===== config.mk =====
export PLATFORM = asap7
export DESIGN_NAME = gate_model_bist_flat
export DESIGN_NICKNAME = d
export VERILOG_FILES = /design/src/rtl/gate_model_bist_if.sv /design/src/rtl/gate_model_bist.sv /design/src/flat_wrapper.sv
export SDC_FILE = /design/constraint.sdc
export NUM_CORES = 1
export LEC_CHECK = 0
export ABC_AREA = 1
export CAP_MARGIN = 5
export CORE_ASPECT_RATIO = 1.75
export CORE_UTILIZATION = 55
export CORNER = TC
export CTS_CLUSTER_DIAMETER = 8
export DETAILED_ROUTE_END_ITERATION = 6
export DONT_BUFFER_PORTS = 1
export PLACE_DENSITY = 0.75
export SLEW_MARGIN = 20
export SYNTH_ARGS = -nofsm -noshare
export SYNTH_HDL_FRONTEND = slang
export SYNTH_SLANG_ARGS = --single-unit

===== constraint.sdc =====
# times in ps, capacitances in fF
create_clock -name clk -period 400 [get_ports clk]
set_input_delay 80 -clock clk [delete_from_list [all_inputs] [get_ports clk]]
set_output_delay 80 -clock clk [all_outputs]
set_load 2 [all_outputs]

===== src/rtl/gate_model_bist_if.sv =====
// Bus between the test sequencer / gate model and the BIST wrapper.
// The master side drives the run controls and the gate-model response;
// the slave side (the BIST) drives the stimulus, status and signature.
interface gate_model_bist_if #(
    parameter int unsigned N_IN  = 10,
    parameter int unsigned N_OUT = 10,
    parameter int unsigned PAT_W = 16
);
    logic             start_i;
    logic             abort_i;
    logic             mode_i;
    logic [PAT_W-1:0] num_pat_i;
    logic [N_OUT-1:0] golden_i;
    logic [N_IN-1:0]  stim_o;
    logic [N_OUT-1:0] resp_i;
    logic             busy_o;
    logic             done_o;
    logic [N_OUT-1:0] sig_o;
    logic             pass_o;

    modport master (
        output start_i, abort_i, mode_i, num_pat_i, golden_i, resp_i,
        input  stim_o, busy_o, done_o, sig_o, pass_o
    );

    modport slave (
        input  start_i, abort_i, mode_i, num_pat_i, golden_i, resp_i,
        output stim_o, busy_o, done_o, sig_o, pass_o
    );
endinterface


===== src/rtl/gate_model_bist.sv =====
// BIST wrapper for a combinational gate model: drives LFSR or exhaustive
// stimulus, compacts responses into a MISR and compares against a golden value.
module gate_model_bist #(
    parameter int unsigned      N_IN     = 10,
    parameter int unsigned      N_OUT    = 10,
    parameter int unsigned      PAT_W    = 16,
    parameter logic [N_IN-1:0]  POLY_IN  = 10'h240,
    parameter logic [N_OUT-1:0] POLY_OUT = 10'h240,
    parameter logic [N_IN-1:0]  SEED     = 1
) (
    input logic              clk,
    input logic              rst_n,
    gate_model_bist_if.slave bus_io
);
    localparam logic [1:0] StIdle = 2'd0;
    localparam logic [1:0] StRun  = 2'd1;
    localparam logic [1:0] StDone = 2'd2;

    logic [1:0]       state_q, state_d;
    logic [N_IN-1:0]  stim_q, stim_d;
    logic [N_OUT-1:0] misr_q, misr_d;
    logic [PAT_W-1:0] cnt_q, cnt_d;
    logic             mode_q, mode_d;

    // Next-state logic: abort wins over everything, start only from IDLE/DONE.
    always_comb begin
        state_d = state_q;
        stim_d  = stim_q;
        misr_d  = misr_q;
        cnt_d   = cnt_q;
        mode_d  = mode_q;
        if (bus_io.abort_i) begin
            // Signature is deliberately kept so it can be inspected after abort.
            state_d = StIdle;
            stim_d  = '0;
        end else begin
            case (state_q)
                StIdle, StDone: begin
                    if (bus_io.start_i) begin
                        misr_d  = '0;
                        stim_d  = bus_io.mode_i ? '0 : SEED;
                        cnt_d   = bus_io.num_pat_i;
                        mode_d  = bus_io.mode_i;
                        state_d = (bus_io.num_pat_i != '0) ? StRun : StDone;
                    end
                end
                StRun: begin
                    misr_d = {misr_q[N_OUT-2:0], ^(misr_q & POLY_OUT)} ^ bus_io.resp_i;
                    if (cnt_q == PAT_W'(1)) begin
                        // Last pattern: hold stim so the final pattern stays visible.
                        state_d = StDone;
                    end else begin
                        cnt_d  = cnt_q - PAT_W'(1);
                        stim_d = mode_q ? stim_q + N_IN'(1)
                                        : {stim_q[N_IN-2:0], ^(stim_q & POLY_IN)};
                    end
                end
                default: begin
                    state_d = StIdle;
                    stim_d  = '0;
                end
            endcase
        end
    end

    // State registers with asynchronous active-low reset.
    always_ff @(posedge clk or negedge rst_n) begin
        if (!rst_n) begin
            state_q <= StIdle;
            stim_q  <= '0;
            misr_q  <= '0;
            cnt_q   <= '0;
            mode_q  <= 1'b0;
        end else begin
            state_q <= state_d;
            stim_q  <= stim_d;
            misr_q  <= misr_d;
            cnt_q   <= cnt_d;
            mode_q  <= mode_d;
        end
    end

    assign bus_io.stim_o = stim_q;
    assign bus_io.sig_o  = misr_q;
    assign bus_io.busy_o = (state_q == StRun);
    assign bus_io.done_o = (state_q == StDone);
    assign bus_io.pass_o = (state_q == StDone) && (misr_q == bus_io.golden_i);
endmodule


===== src/flat_wrapper.sv =====
// flat-port wrapper written by rule: the top's interface ports become plain ports
module gate_model_bist_flat 
#(
    parameter int unsigned      N_IN     = 10,
    parameter int unsigned      N_OUT    = 10,
    parameter int unsigned      PAT_W    = 16,
    parameter logic [N_IN-1:0]  POLY_IN  = 10'h240,
    parameter logic [N_OUT-1:0] POLY_OUT = 10'h240,
    parameter logic [N_IN-1:0]  SEED     = 1
)
  (clk, rst_n, bus_io_start_i, bus_io_abort_i, bus_io_mode_i, bus_io_num_pat_i, bus_io_golden_i, bus_io_resp_i, bus_io_stim_o, bus_io_busy_o, bus_io_done_o, bus_io_sig_o, bus_io_pass_o);
  gate_model_bist_if #(.N_IN(N_IN), .N_OUT(N_OUT), .PAT_W(PAT_W)) bus_io_i ();
  input logic clk;
  input logic rst_n;
  input wire logic [$bits(bus_io_i.start_i)-1:0] bus_io_start_i;
  input wire logic [$bits(bus_io_i.abort_i)-1:0] bus_io_abort_i;
  input wire logic [$bits(bus_io_i.mode_i)-1:0] bus_io_mode_i;
  input wire logic [$bits(bus_io_i.num_pat_i)-1:0] bus_io_num_pat_i;
  input wire logic [$bits(bus_io_i.golden_i)-1:0] bus_io_golden_i;
  input wire logic [$bits(bus_io_i.resp_i)-1:0] bus_io_resp_i;
  output wire logic [$bits(bus_io_i.stim_o)-1:0] bus_io_stim_o;
  output wire logic [$bits(bus_io_i.busy_o)-1:0] bus_io_busy_o;
  output wire logic [$bits(bus_io_i.done_o)-1:0] bus_io_done_o;
  output wire logic [$bits(bus_io_i.sig_o)-1:0] bus_io_sig_o;
  output wire logic [$bits(bus_io_i.pass_o)-1:0] bus_io_pass_o;
  assign bus_io_i.start_i = bus_io_start_i;
  assign bus_io_i.abort_i = bus_io_abort_i;
  assign bus_io_i.mode_i = bus_io_mode_i;
  assign bus_io_i.num_pat_i = bus_io_num_pat_i;
  assign bus_io_i.golden_i = bus_io_golden_i;
  assign bus_io_i.resp_i = bus_io_resp_i;
  assign bus_io_stim_o = bus_io_i.stim_o;
  assign bus_io_busy_o = bus_io_i.busy_o;
  assign bus_io_done_o = bus_io_i.done_o;
  assign bus_io_sig_o = bus_io_i.sig_o;
  assign bus_io_pass_o = bus_io_i.pass_o;
  gate_model_bist #(.N_IN(N_IN), .N_OUT(N_OUT), .PAT_W(PAT_W), .POLY_IN(POLY_IN), .POLY_OUT(POLY_OUT), .SEED(SEED)) u_core (.clk(clk), .rst_n(rst_n), .bus_io(bus_io_i));
endmodule

* Word level (Yosys, flattened, before mapping)
Index checks and enable logic that the tools add are counted.
** Storage, ports and cells
- Input port bits :: 41
- Output and inout port bits :: 23
- Logic and storage cells :: 46
- Bits in registers :: 39
** Operators by class
- Eq/ne operators :: 9
- $add $sub $neg :: 2
- Reductions and logical operators :: 12
- Bitwise logic cells :: 2
- Multiplexer cells :: 16
** Operators with widths (number)
- 10-bit two-way mux :: 5
- 10-bit case mux with 2 select lines :: 2
- 16-bit two-way mux :: 2
- 16-bit case mux with 2 select lines :: 1
- 10-bit parity :: 2
- 16-bit by 1-bit == test with 1-bit output (second input constant) :: 1
- 16-bit nonzero test :: 1
- 16-bit by 1-bit subtractor with 16-bit output (second input constant) :: 1
- 10-bit by 1-bit adder with 10-bit output (second input constant) :: 1
- 10-bit == test :: 1
- 10-bit XOR :: 1
- 2-bit two-way mux :: 4
- 3-bit inequality test (second input constant) :: 2
- 3-bit AND reduction :: 2
- 2-bit inequality test (second input constant) :: 2
- 2-bit case mux with 2 select lines :: 1
- 2-bit AND reduction :: 2
- 4-bit AND reduction :: 1
- 3-bit by 2-bit inequality test with 1-bit output (second input constant) :: 1
- 2-bit by 1-bit == test with 1-bit output (second input constant) :: 1
- 2-bit == test (second input constant) :: 1
- 2-bit logical NOT :: 1
- 2-bit nonzero test :: 1
- 2-bit OR reduction :: 1
- 3 further kinds :: 3

* Depth between registers and ports, before layout
Gate-level depths: netlist of run 1.
- Depth in word-level cells :: 5
- Gate-level depth with buffers :: 9

* Worst setup path after synthesis of run 1
No wires, ideal clock.
- Path type :: register to register
- From :: reg u_core.cnt_q[0]
- To :: reg u_core.cnt_q[12]
- Path buffers :: 0
- Period minus slack after synthesis :: 296.8 ps
- Slack :: 103.2 ps
- Data arrival time :: 271.8 ps
- Data required time :: 375.1 ps
- Library setup time :: 24.9 ps
- Stages on the path, launching flop included :: 8
- Cells stage by stage :: DFFASRHQNx1 NAND2x1 NOR2x1 NAND2x1 NOR2x1 XOR2x2 NOR2x1 OAI21x1
** On the way
- Longest elaborated chain between the ends :: 3
** RTL lines
- from (decl) :: line gate_model_bist.sv:22 : logic [PAT_W-1:0] cnt_q, cnt_d;
- from (signal assigned) :: line gate_model_bist.sv:78 : cnt_q <= cnt_d;
- 16-bit by 1-bit subtractor with 16-bit output or 16-bit by 1-bit == test with 1-bit output (tied branches) :: line gate_model_bist.sv:53, gate_model_bist.sv:49
- 16-bit two-way mux or 2-bit inequality test (tied branches)
- 16-bit case mux with 2 select lines or 4-bit AND reduction (tied branches)
Parallel ways exist; a longest one is shown, timed or not. The select of a mux whose other input is x is not followed.
A chain may end at the register's enable or synchronous reset.

* Worst setup path after layout of run 1
- From :: reg u_core.cnt_q[0]
- To :: reg u_core.cnt_q[9]
The elaborated chain is that of the path after synthesis.

==> impl_metrics.yaml, run 1 <==
outcome:
  status: "completed"
clock_tree:
  cts_tree: "done"
  root_buffer: "BUFx4"
  clk_pin_slew_ps: 25
  htree_levels: 2
  clockBufferDepth: 2
  cts.sinks: 39
  clkLatencyLatePin_ps: 57
  numCtsBuffers: 5
sta:
  skew_ps: 3.304
  setup_ws_ps: 76.37
  tns_ps: 0
  setup_viol: 0
  slew_headroom: 0.4328
  post-route-min-period_ps: 323.6
  worstMarginPinSlew_ps: 181.5
  fmax_mhz: 3090
  rsz0062_at_grt: "no"
  report.final.hold_viol_count: 0
  finalCritPeriodShare: 0.8091
  slew_violations: 0
die:
  start_util: 0.5600
  fp.dieArea_sq_um: 128.8
  dieWidth_um: 9.017
  core_sq_um: 84.64
  die_h_um: 14.28
  num_rows: 45
  ios: 64
grt:
  grt_pass1_vias: 3067
  grt_usage: 0.09048
  grt_pass1_wl_um: 1455
  grt_max_degree: 40
  gr-total-overflow: 0
synthesis:
  synth_seq_cells: 39
  syn_area_sq_um: 47.40
  netlist_top_cells_count: "NAND2x1 (57), INVx1 (54), NOR2x1 (48)"
  syn_inst: 378
  synth_cell_type_count: 29
  netlist.area_leader.share: 0.3119
  yosysMostFrequentCell: "NAND2x1"
  synth_ff_type: "DFFASRHQNx1"
  async_flop_share: 1.000
  yosys_warnings: 1
  yosysTopAreaCell: "DFFASRHQNx1"
  synthTopCellsByArea: "DFFASRHQNx1 (31%), NAND2x1 (11%), NOR2x1 (8.9%)"
  avgSynthCellArea_sq_um: 0.1254
  synth.yosys.seq_area_share: 0.3119
critical_path:
  crit_top_cell: "NOR2x1"
  crit_family: "simple AND/OR/NAND/NOR gates"
  critPathArrivalTime_ps: 363
  critPathCaptureType: "flip-flop"
  crit_type: "flip-flop to flip-flop"
  required_ps: 439
  timing.rr.end: "u_core.cnt_q[9]"
  max_stage_delay_ps: 87
  cp_slowest_cell: "DFFASRHQNx1"
  path_buf_inv: 0
  worstReg2RegStart: "u_core.cnt_q[0]"
  r2r_cells: 7
  path_cells: "NAND2x1 > NOR2x1 > NAND2x1 > NOR2x1 > XOR2x2 > NOR2x1 > OAI21x1"
  r2r_slack_ps: 76
  path_max_fanout: 6
  cp-start-kind: "flip-flop"
pwr:
  ir_drop_v: 0.002995
  powerDensity_nw_per_um2: 12800
  power_leakage_nw: 30.90
finish:
  fin_area_sq_um: 51.73
  nNetsFinal: 456
  n_antenna_cell: 0
  area_growth_pct: 9.135
  nFillCells: 496
  drive_gt1_frac: 0.1563
route:
  viasPerCell: 6.225
  drc: 0
  drt-pass1-iter-count: 3
  drt-wirelength-per-cell_um: 1.796
  drtAntennaViolNets: 0
  drt-initial-drc-count: 30
  wl_um: 909
  vias: 3150
run:
  maxCapViolations: 0
worst_hold_path:
  holdCritStartpoint: "bus_io_num_pat_i[15]"
  min_to: "u_core.cnt_q[15]"
  hold_path_depth: 2
  hold_class: "input pin to flip-flop"
place:
  gp_congestion: 0.5798
  place_ws_ps: 74.95
  portBuffers: 0
  hpwl_um: 723.4
  post_dp_cell_area_sq_um: 50.91
-- worst reg2reg max path, delay by kind of cell (launching register included) --
| family | cells | stage delay (ps) |
|---|---|---|
| AOI/OAI and AO/OA | 1 | 18 |
| xor gates and xnor gates | 1 | 37 |
| and+or+nand+nor | 5 | 164 |
| DFF | 1 | 87 |
-- sequential cells by signal, indices dropped and copies added (netlist names) --
| signal | cells |
|---|---|
| u_core.bus_io.sig_o | 10 |
| u_core.mode_q | 1 |
| u_core.cnt_q | 16 |
| u_core.bus_io.stim_o | 10 |
| u_core.state_q | 2 |
-- placed cells by master (no fill, tap or decap), types with 9 or more instances in the layout --
cell / n
INVx1: 54
AND3x1: 9
DFFASRHQNx1: 39
NOR2x1: 48
OAI21x1: 34
AO21x1: 25
XNOR2x2: 15
AND2x2: 9
TIEHIx1: 39
NAND2x1: 57
AO22x1: 11
AOI21x1: 12
XOR2x2: 11
-- cell families (layout without fill, tap and decap cells) --
family / Yosys count / count (layout) / share of synthesized area
XOR/XNOR: 26 / 26 / 0.08797
AO/OA/AOI/OAI: 96 / 96 / 0.2276
flip-flops: 39 / 39 / 0.3119
other: 1 / 39 / 0.0009228
AND/OR/NAND/NOR: 146 / 146 / 0.2938
buffers and inverters: 70 / 70 / 0.07782
-- power by group --
| group | leakage (nW) | total [mW] | internal, mW | switching (mW) |
|---|---|---|---|---|
| clock network | 0.853 | 0.0682 | 0.0260 | 0.0422 |
| logic | 23.8 | 0.371 | 0.163 | 0.208 |
| registers | 6.26 | 0.223 | 0.159 | 0.0636 |
| total | 30.9 | 0.662 | 0.349 | 0.313 |
-- how the worst max path moves through the flow --
stage	cells after the start	from	to	slack, ps
after global routing	7	u_core.cnt_q[0]	u_core.cnt_q[9]	64
final	7	u_core.cnt_q[0]	u_core.cnt_q[9]	76
after detailed placement	7	u_core.cnt_q[0]	u_core.cnt_q[9]	75
after floorplan	7	u_core.cnt_q[0]	u_core.cnt_q[12]	103
after global placement	7	u_core.cnt_q[0]	u_core.cnt_q[12]	81
after CTS	5	u_core.state_q[0]	bus_io_pass_o	76
-- through the flow --
step	total power [mW]	util	hold WS (ps)	instances
after global placement	0.5914	0.6016	59.31	497
after CTS	0.6640	0.6112	24.57	506
final	0.6620	0.6112	25.25	506
after detailed placement	0.5942	0.6016	59.61	497
after global routing	0.6889	0.6112	22.58	506
after floorplan	0.5653	-	57.32	416
-- cell type report --
type,instances,area (sq um),area share
inverter,57,2.566,0.04961
multi-input combinational,268,28.88,0.5583
tie,39,1.706,0.03298
clock inverter,3,0.2333,0.004510
clock buffer,5,0.5103,0.009865
tap,90,2.624,0.05073
timing repair buffer,5,0.4228,0.008174
sequential,39,14.78,0.2858
-- repair_timing --
| action | 4_1_cts | 5_1_grt |
|---|---|---|
| endpoints found under the hold margin | 39 | 0 |
| setup buffers | 0 | 0 |
| resized for setup | 0 | 0 |
| hold buffers | 1 | 0 |
-- metal layers --
layer | routed length, um | GRT usage
M2 | 265 | 0.1566
M3 | 514 | 0.2105
M4 | 75 | 0.02733
M5 | 53 | 0.03952
M6 | 0 | 0
M7 | 0 | 0
Power figures use the tool's default switching activity.
==> run 2, diff against run 1 <==
- clock period: 400 -> 310 ps (I/O delays scaled with it)
==> impl_metrics.yaml, run 2 (synthesized netlist as in run 1, its figures left out) <==
clock_tree:
  cts_tree: "done"
  root_buffer: "BUFx4"
  cts.sinks: 39
  clkLatencyLatePin_ps: 57
  clockBufferDepth: 2
  htree_levels: 2
  numCtsBuffers: 5
  clk_pin_slew_ps: 25
pwr:
  clkPwrFrac: 0.113
  p_switching_mw: 0.4097
  switching_share: 0.4619
  pwr-share-seq: 0.317
  power_mw: 0.8870
  power_leakage_nw: 32.39
  p_int_mw: 0.4773
  ir_drop_v: 0.004264
  p_comb_frac: 0.570
  powerDensity_nw_per_um2: 16840
finish:
  layout_commonest_cell: "NAND2x1"
  drive_gt1_frac: 0.1749
  n_antenna_cell: 0
  top_register: "u_core.cnt_q"
  nFillCells: 524
  area_growth_pct: 11.13
  nNetsFinal: 463
  largest_register_ffs: 16
  layout_common_cells: "NAND2x1 (57), INVx1 (53), NOR2x1 (47), DFFASRHQNx1 (39), TIEHIx1 (39)"
  stdcell_count: 513
die:
  core_sq_um: 84.64
  die_h_um: 14.28
  dieWidth_um: 9.017
  fp.dieArea_sq_um: 128.8
  num_rows: 45
  start_util: 0.5600
  ios: 64
place:
  dp_cells: 503
  gp_congestion: 0.5705
  hpwl_um: 734
  portBuffers: 0
worst_hold_path:
  hold_class: "input pin to flip-flop"
  hold_path_depth: 2
  holdCritStartpoint: "bus_io_num_pat_i[15]"
  min_to: "u_core.cnt_q[15]"
critical_path:
  critPathArrivalTime_ps: 238
  critPathCaptureType: "primary output"
  path_max_fanout: 5
  r2r_cells: 6
  crit_type: "flip-flop to primary output"
  r2r_slack_ps: 17
  cp-start-kind: "flip-flop"
  worstReg2RegStart: "u_core.state_q[0]"
  required_ps: 248
  timing.rr.end: "u_core.cnt_q[10]"
sta:
  rsz0062_at_grt: "no"
  report.final.hold_viol_count: 0
  post-route-min-period_ps: 299.6
  slew_violations: 0
  slew_headroom: 0.4511
  fmax_mhz: 3338
  setup_viol: 0
  worstMarginPinSlew_ps: 175.7
  finalCritPeriodShare: 0.9663
  tns_ps: 0
  skew_ps: 3.866
route:
  vias: 3152
  drc: 0
  drt-pass1-iter-count: 4
  wl_um: 915
  viasPerCell: 6.144
  drt-initial-drc-count: 41
  drt-wirelength-per-cell_um: 1.784
  drtAntennaViolNets: 0
grt:
  grt_usage: 0.09120
  grt_pass1_wl_um: 1484
  grt_max_degree: 40
  gr-total-overflow: 0
  grt_pass1_vias: 3195
run:
  maxCapViolations: 0
outcome:
  status: "completed"
==> run 2: final cells by class <==
cell class                      count  area (sq um)  share of cell area
Multi-Input combinational cell    268         28.94              0.5494
Sequential cell                    39         14.78              0.2807
Tap cell                           90         2.624             0.04982
Inverter                           57         2.581             0.04899
Tie cell                           39         1.706             0.03238
Timing Repair Buffer               12         1.152             0.02187
Clock buffer                        6        0.7144             0.01356
Clock inverter                      2        0.1750            0.003321
==> run 2: timing repair <==
item,CTS,global route
resized for setup,0,5
endpoints found under the hold margin,39,0
hold buffers,1,0
setup endpoints to repair,0,2
setup buffers,0,1
==> run 2: critical path: stages (launching register included) <==
cell	delay, ps
DFFASRHQNx1	84
AO22x1	36
OR4x1	41
NOR3x1	19
==> run 2: power groups by stage <==
stage / Clock (mW) / Sequential (mW) / Combinational (mW)
finish: 0.100 / 0.281 / 0.506
global route: 0.107 / 0.286 / 0.531
CTS: 0.102 / 0.282 / 0.501
detailed placement: 0 / 0.286 / 0.496
global placement: 0 / 0.284 / 0.493
floorplan: 0 / 0.275 / 0.454
==> run 2: through the flow <==
| stage | hold slack, ps | area (sq um) | worst slack, ps | utilization |
|---|---|---|---|---|
| finish | 7.317 | 52.68 | 10.45 | 0.6224 |
| global route | 4.954 | 52.68 | 1.061 | 0.6224 |
| CTS | 6.017 | 52.46 | 3.257 | 0.6198 |
| detailed placement | 41.56 | 51.50 | 21.18 | 0.6084 |
| global placement | 41.51 | 51.50 | 25.04 | 0.6084 |
| floorplan | 40.84 | 49.06 | 13.22 | - |
==> run 2: worst max path at each step <==
stage,start,to,cells after the start
6_report,u_core.bus_io.sig_o[9],bus_io_pass_o,3
5_1_grt,u_core.bus_io.sig_o[9],bus_io_pass_o,3
4_1_cts,u_core.bus_io.sig_o[3],bus_io_pass_o,4
3_5_place_dp,u_core.cnt_q[0],u_core.cnt_q[12],7
3_3_place_gp,u_core.state_q[0],u_core.cnt_q[10],9
2_1_floorplan,u_core.cnt_q[0],u_core.cnt_q[12],7
==> run 2: metal layers <==
| layer | vias to the layer above | wire length, um | global-route usage |
|---|---|---|---|
| M7 | - | 0 | 0 |
| M6 | 0 | 0 | 0 |
| M5 | 0 | 56 | 0.03888 |
| M4 | 49 | 75 | 0.03095 |
| M3 | 147 | 519 | 0.2126 |
| M2 | 1705 | 264 | 0.1550 |
| M1 | 1251 | - | - |
